[src/rtl/date_decode.sv]
// Day-of-year to calendar date converter.
// Takes a three-digit BCD day-of-year and a leap flag and produces a BCD
// month and day of month. It walks through the months one per clock,
// subtracting each month length in turn, so the latency depends on the
// result month.
module date_decode #(
    parameter int LEAP_EN    = 1,
    parameter int ZERO_BASED = 0
) (
    input  logic       clock,
    input  logic       reset_n,
    input  logic       start,
    input  logic [3:0] hundreds,
    input  logic [3:0] tens,
    input  logic [3:0] ones,
    input  logic       leap,
    output logic [3:0] month_tens,
    output logic [3:0] month_ones,
    output logic [3:0] day_tens,
    output logic [3:0] day_ones,
    output logic       busy,
    output logic       done,
    output logic       err
);

    typedef enum logic [1:0] {
        IDLE   = 2'd0,
        CONV   = 2'd1,
        SEARCH = 2'd2
    } state_t;

    state_t     state;
    logic [3:0] hun_q;
    logic [3:0] ten_q;
    logic [3:0] one_q;
    logic       leap_q;
    logic [8:0] rem;
    logic [3:0] mon;

    // Number of days in month m (1..12).
    function automatic logic [4:0] month_len(input logic [3:0] m, input logic lp);
        logic [4:0] len;
        case (m)
            4'd2:                      len = lp ? 5'd29 : 5'd28;
            4'd4, 4'd6, 4'd9, 4'd11:   len = 5'd30;
            default:                   len = 5'd31;
        endcase
        return len;
    endfunction

    // Binary 0..31 to two BCD digits {tens, ones}.
    function automatic logic [7:0] to_bcd(input logic [4:0] v);
        logic [3:0] t;
        logic [4:0] r;
        if (v >= 5'd30) begin
            t = 4'd3;
            r = v - 5'd30;
        end else if (v >= 5'd20) begin
            t = 4'd2;
            r = v - 5'd20;
        end else if (v >= 5'd10) begin
            t = 4'd1;
            r = v - 5'd10;
        end else begin
            t = 4'd0;
            r = v;
        end
        return {t, r[3:0]};
    endfunction

    // 11 bits so that out-of-range digits (up to 15) cannot wrap into a
    // seemingly valid value before the digit check rejects them.
    logic [10:0] v_full;
    logic [10:0] v_limit;
    logic        digit_bad;
    logic        v_ok;
    logic [4:0]  cur_len;
    logic        fits;
    logic [7:0]  mon_bcd;
    logic [7:0]  day_bcd;

    assign v_full    = 11'(hun_q) * 11'd100 + 11'(ten_q) * 11'd10 + 11'(one_q)
                     + ((ZERO_BASED != 0) ? 11'd1 : 11'd0);
    assign v_limit   = 11'd365 + 11'(leap_q);
    assign digit_bad = (hun_q > 4'd9) || (ten_q > 4'd9) || (one_q > 4'd9);
    assign v_ok      = !digit_bad && (v_full != 11'd0) && (v_full <= v_limit);
    assign cur_len   = month_len(mon, leap_q);
    assign fits      = (rem <= {4'd0, cur_len});
    assign mon_bcd   = to_bcd({1'b0, mon});
    assign day_bcd   = to_bcd(rem[4:0]);

    // Control FSM with registered outputs; latches inputs on an accepted start.
    always_ff @(posedge clock or negedge reset_n) begin
        if (!reset_n) begin
            state      <= IDLE;
            hun_q      <= 4'd0;
            ten_q      <= 4'd0;
            one_q      <= 4'd0;
            leap_q     <= 1'b0;
            rem        <= 9'd0;
            mon        <= 4'd0;
            month_tens <= 4'd0;
            month_ones <= 4'd0;
            day_tens   <= 4'd0;
            day_ones   <= 4'd0;
            busy       <= 1'b0;
            done       <= 1'b0;
            err        <= 1'b0;
        end else begin
            done <= 1'b0;
            case (state)
                IDLE: begin
                    if (start) begin
                        hun_q  <= hundreds;
                        ten_q  <= tens;
                        one_q  <= ones;
                        leap_q <= (LEAP_EN != 0) ? leap : 1'b0;
                        err    <= 1'b0;
                        busy   <= 1'b1;
                        state  <= CONV;
                    end
                end
                CONV: begin
                    if (!v_ok) begin
                        err        <= 1'b1;
                        month_tens <= 4'd0;
                        month_ones <= 4'd0;
                        day_tens   <= 4'd0;
                        day_ones   <= 4'd0;
                        done       <= 1'b1;
                        busy       <= 1'b0;
                        state      <= IDLE;
                    end else begin
                        rem   <= v_full[8:0];
                        mon   <= 4'd1;
                        state <= SEARCH;
                    end
                end
                SEARCH: begin
                    // December always fits: the range check bounds the remainder.
                    if (fits) begin
                        month_tens <= mon_bcd[7:4];
                        month_ones <= mon_bcd[3:0];
                        day_tens   <= day_bcd[7:4];
                        day_ones   <= day_bcd[3:0];
                        done       <= 1'b1;
                        busy       <= 1'b0;
                        state      <= IDLE;
                    end else begin
                        rem <= rem - {4'd0, cur_len};
                        mon <= mon + 4'd1;
                    end
                end
                default: begin
                    busy  <= 1'b0;
                    state <= IDLE;
                end
            endcase
        end
    end

endmodule

[config.mk]
export PLATFORM = asap7
export DESIGN_NAME = date_decode
export DESIGN_NICKNAME = d
export VERILOG_FILES = /design/src/rtl/date_decode.sv
export SDC_FILE = /design/constraint.sdc
export NUM_CORES = 1
export LEC_CHECK = 0
export CAP_MARGIN = 15
export CORE_AREA = 2.5 2.5 13.8 14
export CORNER = TC
export CTS_BUF_LIST = BUFx4_ASAP7_75t_R BUFx8_ASAP7_75t_R
export DETAILED_ROUTE_END_ITERATION = 12
export DIE_AREA = 0 0 16.3 16.5
export DONT_BUFFER_PORTS = 1
export PLACE_DENSITY_LB_ADDON = 0.3
export SLEW_MARGIN = 20
export SYNTH_ARGS = -nofsm -noshare
export SYNTH_HDL_FRONTEND = slang
export SYNTH_SLANG_ARGS = --single-unit
[constraint.sdc]
# times in ps, capacitances in fF
create_clock -name clock -period 1740 [get_ports clock]
set_clock_uncertainty 5 [all_clocks]
set_input_delay 174 -clock clock [delete_from_list [all_inputs] [get_ports clock]]
set_output_delay 174 -clock clock [all_outputs]
set_load 1 [all_outputs]
After elaboration in Yosys (flattened, before gate mapping)
Index checks and enable logic that the tools add are counted.

Memories kept: 0. Bits in writable memories: 0. Flip-flop bits (word level): 47. Bits in latches: 0. Memory bits (read-only): 0. Input bits: 16.

$mul: 2. Equal/unequal tests: 12. Reduce and logical (&&, ||, !) cells: 16. Divide/modulo/power cells: 0. Muxes and demuxes: 39. Bitwise operators: 0. Magnitude comparators: 9. Shifts and indexed selects: 0. $add $sub $neg: 9.

Operators by type and width (count): $mux W4 (11); $pmux W4 S2 (5); $mux W9 (2); $pmux W9 S2 (1); $gt A4 B4 Y1 const B (3); $reduce_and A3 Y1 (4); $sub A4 B4 Y4 const B (3); $add A11 B4 Y11 (1); $add A11 B8 Y11 (1); $le A11 B10 Y1 (1); $reduce_bool A11 Y1 (1); $add A9 B1 Y10 const A (1); $ge A5 B5 Y1 const B (2); $mux W1 (10); $mux W2 (5); $ne A2 B2 Y1 const B (5); $le A9 B5 Y1 (1); $mul A4 B5 Y9 const B (1); $sub A9 B5 Y9 (1); $eq A4 B3 Y1 const B (2); $eq A4 B4 Y1 const B (2); $mul A4 B3 Y7 const B (1); $pmux W2 S3 (1); $ge A5 B4 Y1 const B (1); 16 further kinds (21).

Depth between registers and ports, before layout
Gate-level depths: netlist of run 1.

Depth after elaboration: 8. Gate-level depth with buffers: 17. Mapped depth without buffers: 15.

Worst setup path before layout of run 1
Ideal clock, no wire load.

Kind: reg-to-reg. Start: register ten_q[0]. End: register day_tens[0]. Data arrival time: 642.8 ps. Slack: 1073.3 ps. Period minus slack after synthesis: 666.7 ps. Library setup time: 18.9 ps. Cell stages (with the launch flop): 18. Cell sequence: DFFASRHQNx1 BUFx4f XNOR2x2 FAx1 AO22x1 OAI21x1 MAJx2 FAx1 INVx1 OA211x2 OR4x1 XNOR2x1 AND3x1 OR5x1 AOI21x1 AO21x2 BUFx6f AO22x2.

Longest elaborated chain between the ends: 8. Elaborated cells on any way between the ends: 13. Those cells by class: add/sub (2); mul (1); order compare (2); eq/ne (1); reduce/logical (7).

RTL lines: from (decl) (RTL line 34) `logic [3:0] ten_q;`; from (signal assigned) (RTL line 115) `ten_q <= tens;`; parallel branches: the longest is 5 deep, another holds $add A11 B8 Y11; $logic_and A1 B1 Y1 (*) (RTL line 86) `assign v_ok = !digit_bad && (v_full != 11'd0) && (v_full <= v_limit);`; $ne A2 B2 Y1 (no source line) (*); $reduce_and A3 Y1 (no source line) (*); to (signal assigned) (RTL line 144) `day_tens <= day_bcd[7:4];`; to (decl) (RTL line 19) `output logic [3:0] day_tens,`.

Mark *: on every way between the ends. A chain may end at the register's enable or synchronous reset.

Final worst setup path of run 1
Start: register ten_q[0]. End: register rem[4].

Longest elaborated chain between the ends: 8. Elaborated cells on any way between the ends: 15. Those cells by class: add/sub (2); mul (1); order compare (2); eq/ne (1); mux (2); reduce/logical (7).

RTL lines: parallel branches: the longest is 8 deep, another holds $add A11 B8 Y11; to (signal assigned) (RTL line 134) `rem <= v_full[8:0];`; to (signal assigned) (RTL line 150) `rem <= rem - {4'd0, cur_len};`; to (decl) (RTL line 37) `logic [8:0] rem;`.

Several ways; the timed one is not identified. The select of a mux whose other input is x is not followed.

==> results of run 1 <==
==> sequential cells by signal, summed over array words and instances (netlist names) <==
signal and count:
rem 9, day_ones 4, hun_q 4, mon 4, month_ones 4, one_q 4
ten_q 4, day_tens 2, state 2, busy 1, done 1, err 1
leap_q 1, month_tens 1
==> power breakdown <==
group	switching [uW]	internal [uW]
Sequential	17.5	37.5
Clock	10.5	6.08
Combinational	83.2	79.8
==> layer usage <==
metal / vias to the layer above / track usage, %
M7: - / 0
M6: 0 / 0
M5: 0 / 0.8035
M4: 20 / 2.334
M3: 192 / 8.507
M2: 2000 / 9.461
M1: 1325 / -
==> metrics by stage <==
stage / utilization [%] / total power, uW / cell area [sq um] / std cells / hold slack [ps]
3_5_place_dp: 41.94 / 217.6 / 52.15 / 486 / 52.42
4_1_cts: 42.55 / 234.1 / 52.91 / 494 / 51.45
3_3_place_gp: 41.94 / 216.8 / 52.15 / 486 / 51.75
6_report: 42.79 / 234.6 / 53.20 / 496 / 51.08
2_1_floorplan: - / 208.4 / 52.11 / 430 / 49.80
5_1_grt: 42.79 / 245.3 / 53.20 / 496 / 53.83
==> cell usage after synthesis (all sizes together) <==
library cell,number,area share [%]
XOR2,6,1.9
OA31,5,2.2
OR3,20,3.5
NOR3,1,0.32
MAJ,4,1.1
AO21,39,6.9
TIEHI,1,0.087
NAND2,16,2.8
INV,42,3.7
BUF,26,4.7
OA211,9,2.1
AND4,5,1.1
DFFASRHQN,42,32
AO211,2,0.93
OR2,3,0.52
AOI21,6,1.4
AOI22,4,1.2
XNOR2,15,4.8
OA21,20,4.1
TIELO,1,0.087
OAI21,13,3.0
AND2,14,2.4
AO32,7,1.6
OA22,1,0.29
AO22,7,2.0
AND3,21,3.7
OR4,8,1.6
FA,5,2.0
NOR2,35,6.1
OR5,3,0.70
AOI211,4,1.4
==> worst max path at each step <==
stage / startpoint / to / slack (ps) / cells past startpoint
6_report: ten_q[0] / rem[4] / 1004 / 15
5_1_grt: ten_q[0] / rem[4] / 980 / 15
4_1_cts: ten_q[0] / rem[4] / 1008 / 15
3_5_place_dp: ten_q[0] / busy / 1009 / 15
3_3_place_gp: ten_q[0] / busy / 1019 / 15
2_1_floorplan: ten_q[0] / day_tens[0] / 1073 / 17
==> layout make-up <==
| cell class | instances | area (sq um) | share of cell area (%) |
|---|---|---|---|
| inverter | 42 | 1.837 | 3.453 |
| clock buffer | 5 | 0.5103 | 0.9592 |
| clock inverter | 3 | 0.2479 | 0.4659 |
| tie | 47 | 2.056 | 3.864 |
| tap | 82 | 2.391 | 4.494 |
| multi-input combinational | 273 | 29.95 | 56.29 |
| timing repair buffer | 2 | 0.2916 | 0.5481 |
| sequential | 42 | 15.92 | 29.93 |
==> cells by family after synthesis <==
group                    count (synthesis)
AO/OA/AOI/OAI                          117
flip-flops                              42
buffers and inverters                   68
adder cells (fa/ha/maj)                  9
AND/OR/NAND/NOR                        126
XOR/XNOR                                21
other                                    2
==> worst max-delay path: stages (launching register included) <==
cell,delay [ps]
DFFASRHQNx1,102
XNOR2x2,52
FAx1,88
AO22x1,47
OAI21x1,16
MAJx2,43
FAx1,43
INVx1,20
OA211x2,39
OR4x1,42
XNOR2x1,30
AND3x1,21
OR5x1,49
AOI21x1,30
AO21x2,53
AO32x1,33
==> impl_metrics.env, run 1 <==
export IMPL_wl_m2_um=367
export IMPL_status="complete, no violations"
export IMPL_crit_type="reg2reg"
export IMPL_hpwl_um=735.9
export IMPL_r2r_setup_slack_ps=1004
export IMPL_die_x_um=16.30
export IMPL_area_growth_pct=6.106
export IMPL_hold_buffers=0
export IMPL_clk_pin_slew_ps=30
export IMPL_powerDensity_mw_per_mm2=4409
export IMPL_numCtsBuffers=5
export IMPL_antenna_left=0
export IMPL_cap_violations=0
export IMPL_critPathArrivalTime_ps=772
export IMPL_drive_above_1_share_pct=24.40
export IMPL_r2r_start="ten_q[0]"
export IMPL_syn_cell_area_sq_um=50.14
export IMPL_pre_cts_slack_ps=1009
export IMPL_cts_resized_gates=0
export IMPL_via_per_inst=7.131
export IMPL_tritoncts_num_sinks=42
export IMPL_dr_wl_m3_um=468
export IMPL_period_minus_slack_ps=735.7
export IMPL_worst_path_max_fanout=13
export IMPL_dr_max_layer_used="M5"
export IMPL_fill_cells=632
export IMPL_finalNetCount=434
export IMPL_core_sq_um=124.3
export IMPL_finalSetupTns_ps=0
export IMPL_cts_root_buf="BUFx4"
export IMPL_clock_latency_ps=60
export IMPL_synth_cell_types=41
export IMPL_antenna_cells=0
export IMPL_drt_pre_antenna_iters=3
export IMPL_grt_overflow=0
export IMPL_timing_final_crit_share_pct=42.28
export IMPL_leakagePower_uw=0.03474
export IMPL_htreeDepth=2
export IMPL_final_cell_mix="INVx1 (42), DFFASRHQNx1 (42), TIEHIx1 (42)"
export IMPL_critPathLaunchType="flip-flop"
export IMPL_synth_fa_ha_area_share_pct=3.111
export IMPL_max_slew_worst_pin_slew_ps=139.6
export IMPL_synth_compound_area_share_pct=27.10
export IMPL_cts_setup_buffers=0
export IMPL_whs_path_depth=1
export IMPL_setup_violations=0
export IMPL_drtIter0Drc=76
export IMPL_synthXorXnorAreaFrac_pct=6.746
export IMPL_synth_comb_area_leader="compound AO/OA/AOI/OAI gates"
export IMPL_grt_pass1_vias=3156
export IMPL_synth_area_per_cell_sq_um=0.1302
export IMPL_hold_class="reg2reg"
export IMPL_m4_length_um=106
export IMPL_rows=41
export IMPL_setup_ws_ps=1004
export IMPL_initial_utilization_pct=40.33
export IMPL_gp_congestion=0.5344
export IMPL_cts_tree="done"
export IMPL_ir_worst_vdd_uv=1537
export IMPL_crit_path_end_kind="flip-flop"
export IMPL_synthSimpleGateAreaFrac_pct=22.77
export IMPL_hold_viol=0
export IMPL_clk_path_buf_depth=2
export IMPL_worstHoldEndpoint="err"
export IMPL_max_slew_margin_rel_pct=56.38
export IMPL_wl_um=970
export IMPL_grt_max_degree=43
export IMPL_routedWlPerCell_um=1.956
export IMPL_max_freq_mhz=1359
export IMPL_worstReg2RegEnd="rem[4]"
export IMPL_rsz0062_at_grt="no"
export IMPL_drc=0
export IMPL_ios=35
export IMPL_die_area_sq_um=269.0
export IMPL_hp_start="err"
export IMPL_numPortBuffers=0
export IMPL_yosys_warnings=1
export IMPL_ff2ff_path_depth=15
export IMPL_grt_use_total_pct=4.335
export IMPL_required_ps=1776
export IMPL_die_y_um=16.50
export IMPL_vias=3537
export IMPL_yosysSeqAreaShare_pct=31.75
export IMPL_slew_viol_final=0
export IMPL_grt_pass1_wl_um=1560
export IMPL_syn_inst=385
export IMPL_synth_ff_latch_count=42
Power figures use the tool's default switching activity.
==> run 2, diff against run 1 <==
==> constraint.sdc (replaced) <==
# times in ps, capacitances in fF
create_clock -name clock -period 720 [get_ports clock]
set_clock_uncertainty 5 [all_clocks]
set_input_delay 72 -clock clock [delete_from_list [all_inputs] [get_ports clock]]
set_output_delay 72 -clock clock [all_outputs]
set_load 1 [all_outputs]
==> run 2 against run 1 <==
- via count shrank 0.76%
- final area grew 0.96%
- register-to-register slack lost 970 ps
- largest cell class unchanged
- flip-flop and latch count is the same
- critical endpoint is now busy
- first-iteration DRC count grew 99%
==> impl_metrics.env, run 2 (same netlist as run 1, synthesis figures left out) <==
export IMPL_powerDensity_mw_per_mm2=10660
export IMPL_max_slew_worst_pin_slew_ps=185.7
export IMPL_max_freq_mhz=1453
export IMPL_gp_congestion=0.5468
export IMPL_setup_violations=0
export IMPL_grt_max_degree=43
export IMPL_leakagePower_uw=0.03536
export IMPL_numCtsBuffers=5
export IMPL_required_ps=757
export IMPL_placed_cell_area_sq_um=52.59
export IMPL_status="complete, no violations"
export IMPL_htreeDepth=2
export IMPL_crit_path_end_kind="flip-flop"
export IMPL_critPathLaunchType="flip-flop"
export IMPL_timing_final_crit_share_pct=95.60
export IMPL_regMostFlops="rem"
export IMPL_fill_cells=633
export IMPL_ios=35
export IMPL_regArea_sq_um=15.92
export IMPL_swShare_pct=47.36
export IMPL_grt_pass1_wl_um=1592
export IMPL_drt_pre_antenna_iters=4
export IMPL_grt_use_total_pct=4.463
export IMPL_grt_overflow=0
export IMPL_initial_utilization_pct=40.33
export IMPL_finalSetupTns_ps=0
export IMPL_crit_type="reg2reg"
export IMPL_tritoncts_num_sinks=42
export IMPL_wl_um=984
export IMPL_cts_setup_buffers=0
export IMPL_multi_input_area_sq_um=29.95
export IMPL_drc=0
export IMPL_final_cell_mix="INVx1 (42), DFFASRHQNx1 (42), TIEHIx1 (42)"
export IMPL_drtIter0Drc=151
export IMPL_finalNonFillerCells=502
export IMPL_hold_buffers=1
export IMPL_finalNetCount=440
export IMPL_clock_latency_ps=58
export IMPL_cts_resized_gates=0
export IMPL_numPortBuffers=0
export IMPL_whs_ps=8.646
export IMPL_die_area_sq_um=269.0
export IMPL_combPwrFrac_pct=71.6
export IMPL_m4_length_um=114
export IMPL_largest_reg_flops=9
export IMPL_vias=3510
export IMPL_grt_pass1_vias=3247
export IMPL_hold_viol=0
export IMPL_area_growth_pct=7.123
export IMPL_rsz0062_at_grt="no"
export IMPL_power_frac_seq_pct=21.6
export IMPL_routedWlPerCell_um=1.960
export IMPL_power_frac_clock_pct=6.8
export IMPL_rows=41
export IMPL_slew_viol_final=0
export IMPL_hpwl_um=753.6
export IMPL_antenna_cells=0
export IMPL_drive_above_1_share_pct=25.48
export IMPL_p_total_uw=572.4
export IMPL_intPower_uw=301.3
export IMPL_die_y_um=16.50
export IMPL_wl_m2_um=369
export IMPL_clk_path_buf_depth=2
export IMPL_clk_pin_slew_ps=27
export IMPL_switchingPower_uw=271.1
export IMPL_worst_path_max_fanout=13
export IMPL_via_per_inst=6.992
export IMPL_ir_worst_vdd_uv=3231
export IMPL_core_sq_um=124.3
export IMPL_critPathArrivalTime_ps=725
export IMPL_dp_cells=491
export IMPL_postLayoutCellArea_sq_um=53.71
export IMPL_cts_tree="done"
export IMPL_hold_class="in2reg"
export IMPL_antenna_left=0
export IMPL_period_minus_slack_ps=688.3
export IMPL_max_slew_margin_rel_pct=41.96
export IMPL_die_x_um=16.30
export IMPL_cts_root_buf="BUFx4"
export IMPL_cap_violations=0
export IMPL_dr_wl_m3_um=471
## run 2: worst paths after layout
check | startpoint | end | slack [ps] | cells past startpoint
max | ten_q[0] | busy | 32 | 15
min | ones[1] | one_q[1] | 9 | 1
max reg2reg | ten_q[0] | busy | 32 | 15
min reg2reg | err | err | 51 | 1
max in group asynchronous | reset_n | state[1] | 633 | 1
min in group asynchronous | reset_n | done | 41 | 1
## run 2: critical path: stages, from the launching register on
cell         delay (ps)
DFFASRHQNx1          65
XNOR2x2              41
FAx1                 87
AO22x1               46
OAI21x1              16
MAJx2                43
FAx1                 42
INVx1                20
OA211x2              39
OR4x1                43
XNOR2x1              31
AND3x1               22
OR5x1                49
AOI21x1              30
AO21x2               53
OA22x2               36
## run 2: routing by layer
metal  GRT usage [%]  part of all wire (%)
M3             8.834                    48
M6                 0                     0
M2             9.878                    38
M5            0.8793                   2.8
M4             2.101                    12
M7                 0                     0
## run 2: metrics by stage
| step | util [%] | setup slack (ps) |
|---|---|---|
| 3_3_place_gp | 42.30 | 47.04 |
| 4_1_cts | 42.96 | 33.88 |
| 3_5_place_dp | 42.30 | 35.42 |
| 2_1_floorplan | - | 53.27 |
| 6_report | 43.20 | 31.69 |
| 5_1_grt | 43.20 | 3.798 |
## run 2: area by class of cell
type	count	area share [%]
multi-input combinational	273	55.75
sequential	42	29.64
tap	82	4.452
tie	47	3.827
inverter	42	3.420
timing repair buffer	8	1.493
clock buffer	5	0.9501
clock inverter	3	0.4615
## run 2: power by group through the flow
stage	combinational, uW	clock [uW]	sequential, uW
2_1_floorplan	391	0	112
3_3_place_gp	402	0	125
3_5_place_dp	406	0	125
4_1_cts	408	39.8	124
5_1_grt	430	42.6	126
6_report	410	39.1	123
==> run 3, diff against run 2 <==
--- a/config.mk
+++ b/config.mk
@@ -8,7 +8,7 @@
 export CAP_MARGIN = 15
 export CORE_AREA = 2.5 2.5 13.8 14
 export CORNER = TC
-export CTS_BUF_LIST = BUFx4_ASAP7_75t_R BUFx8_ASAP7_75t_R
+export CTS_BUF_LIST = BUFx8_ASAP7_75t_R
 export DETAILED_ROUTE_END_ITERATION = 12
 export DIE_AREA = 0 0 16.3 16.5
 export DONT_BUFFER_PORTS = 1
==> run 3 against run 2 <==
- setup slack better by 1.2 ps
- sequential power hardly changed
- hold slack better by 11 ps
==> impl_metrics.env, run 3 (same netlist as run 1, synthesis figures left out) <==
export IMPL_drive_above_1_share_pct=25.48
export IMPL_fill_cells=631
export IMPL_wl_m2_um=373
export IMPL_cts_setup_buffers=0
export IMPL_timing_final_crit_share_pct=95.44
export IMPL_clk_path_buf_depth=2
export IMPL_gp_congestion=0.5468
export IMPL_switchingPower_uw=272.4
export IMPL_via_per_inst=7.030
export IMPL_power_frac_seq_pct=21.2
export IMPL_critPathArrivalTime_ps=714
export IMPL_worst_path_max_fanout=13
export IMPL_m4_length_um=113
export IMPL_startpoint="ten_q[0]"
export IMPL_antenna_cells=0
export IMPL_slew_viol_final=0
export IMPL_antenna_left=0
export IMPL_leakagePower_uw=0.03596
export IMPL_cap_violations=0
export IMPL_drt_pre_antenna_iters=4
export IMPL_core_sq_um=124.3
export IMPL_dr_wl_m3_um=470
export IMPL_die_area_sq_um=269.0
export IMPL_numCtsBuffers=5
export IMPL_area_growth_pct=7.850
export IMPL_grt_use_total_pct=4.435
export IMPL_regMostFlops="rem"
export IMPL_wl_um=984
export IMPL_drtIter0Drc=144
export IMPL_htreeDepth=2
export IMPL_swShare_pct=46.55
export IMPL_cts_root_buf="BUFx8"
export IMPL_largest_reg_flops=9
export IMPL_crit_type="reg2reg"
export IMPL_crit_path_end_kind="flip-flop"
export IMPL_clk_pin_slew_ps=20
export IMPL_grt_max_degree=43
export IMPL_grt_pass1_wl_um=1589
export IMPL_period_minus_slack_ps=687.1
export IMPL_intPower_uw=312.7
export IMPL_die_y_um=16.50
export IMPL_hp_start="ones[1]"
export IMPL_combPwrFrac_pct=70.1
export IMPL_vias=3529
export IMPL_rows=41
export IMPL_r2r_start="ten_q[0]"
export IMPL_finalNetCount=440
export IMPL_die_x_um=16.30
export IMPL_ir_worst_vdd_uv=3287
export IMPL_power_frac_clock_pct=8.7
export IMPL_clock_latency_ps=50
export IMPL_hold_viol=0
export IMPL_required_ps=747
export IMPL_grt_pass1_vias=3239
export IMPL_ios=35
export IMPL_setup_violations=0
export IMPL_powerDensity_mw_per_mm2=10820
export IMPL_cts_tree="done"
export IMPL_max_slew_worst_pin_slew_ps=185.4
export IMPL_finalSetupTns_ps=0
export IMPL_final_cell_mix="INVx1 (42), DFFASRHQNx1 (42), TIEHIx1 (42)"
export IMPL_post_route_util_pct=43.49
export IMPL_initial_utilization_pct=40.33
export IMPL_hpwl_um=753.6
export IMPL_max_slew_margin_rel_pct=42.07
export IMPL_grt_overflow=0
export IMPL_numPortBuffers=0
export IMPL_status="complete, no violations"
export IMPL_routedWlPerCell_um=1.960
export IMPL_hold_class="in2reg"
export IMPL_tritoncts_num_sinks=42
export IMPL_max_freq_mhz=1455
export IMPL_rsz0062_at_grt="no"
export IMPL_drc=0
export IMPL_critPathLaunchType="flip-flop"
==> run 3: cell types whose count changed in the layout (fill, tap and decap cells not counted) <==
cell,delta
BUFx4,-5
BUFx8,+5
==> run 3: path summary, 6_finish.rpt <==
kind	to	cells after the start	slack (ps)
worst min-delay path	one_q[1]	1	19
max in group asynchronous	state[1]	1	622
min in group asynchronous	done	1	50
worst max register to register	busy	15	33
worst min register to register	err	1	52
worst max-delay path	busy	15	33
==> run 3: area by class of cell <==
class                           instances  area [sq um]  area share, %
Clock buffer                            5        0.8748          1.618
Multi-Input combinational cell        273         29.95          55.38
Timing Repair Buffer                    8        0.8019          1.483
Clock inverter                          3        0.2479         0.4583
Inverter                               42         1.837          3.397
Sequential cell                        42         15.92          29.44
Tie cell                               47         2.056          3.802
Tap cell                               82         2.391          4.422
==> run 3: through the flow <==
step	instance area (sq um)	hold slack [ps]	worst slack, ps	instances	total power [uW]
CTS	53.79	19.81	35.54	500	583.6
global route	54.08	17.71	5.225	502	610.7
floorplan	52.11	45.84	53.27	430	503.7
detailed placement	52.59	48.32	35.42	491	531.1
global placement	52.59	48.58	47.04	491	527.4
finish	54.08	19.49	32.87	502	585.2
==> run 3: worst max-delay path: stages (launching register included) <==
cell	delay, ps
DFFASRHQNx1	63
XNOR2x2	41
FAx1	87
AO22x1	46
OAI21x1	16
MAJx2	43
FAx1	43
INVx1	20
OA211x2	39
OR4x1	43
XNOR2x1	31
AND3x1	22
OR5x1	49
AOI21x1	30
AO21x2	53
OA22x2	36
==> run 3: what timing repair did <==
action / CTS / global route
resized for setup: 0 / 0
hold buffers: 1 / 0
hold endpoints to repair: 42 / 0
==> run 3: per-layer routing <==
| layer | vias up | part of all wire [%] | global-route usage, % |
|---|---|---|---|
| M7 | - | 0 | 0 |
| M2 | 1978 | 38 | 9.852 |
| M3 | 190 | 48 | 8.834 |
| M6 | 0 | 0 | 0 |
| M5 | 0 | 2.7 | 0.7884 |
| M1 | 1338 | - | - |
| M4 | 23 | 11 | 2.057 |
==> run 3: power by group through the flow <==
stage               registers, uW  clock network [uW]  logic [uW]
CTS                           124                51.8         408
floorplan                     112                   0         391
global placement              125                   0         402
global route                  126                54.5         430
detailed placement            125                   0         406
finish                        124                51.1         410
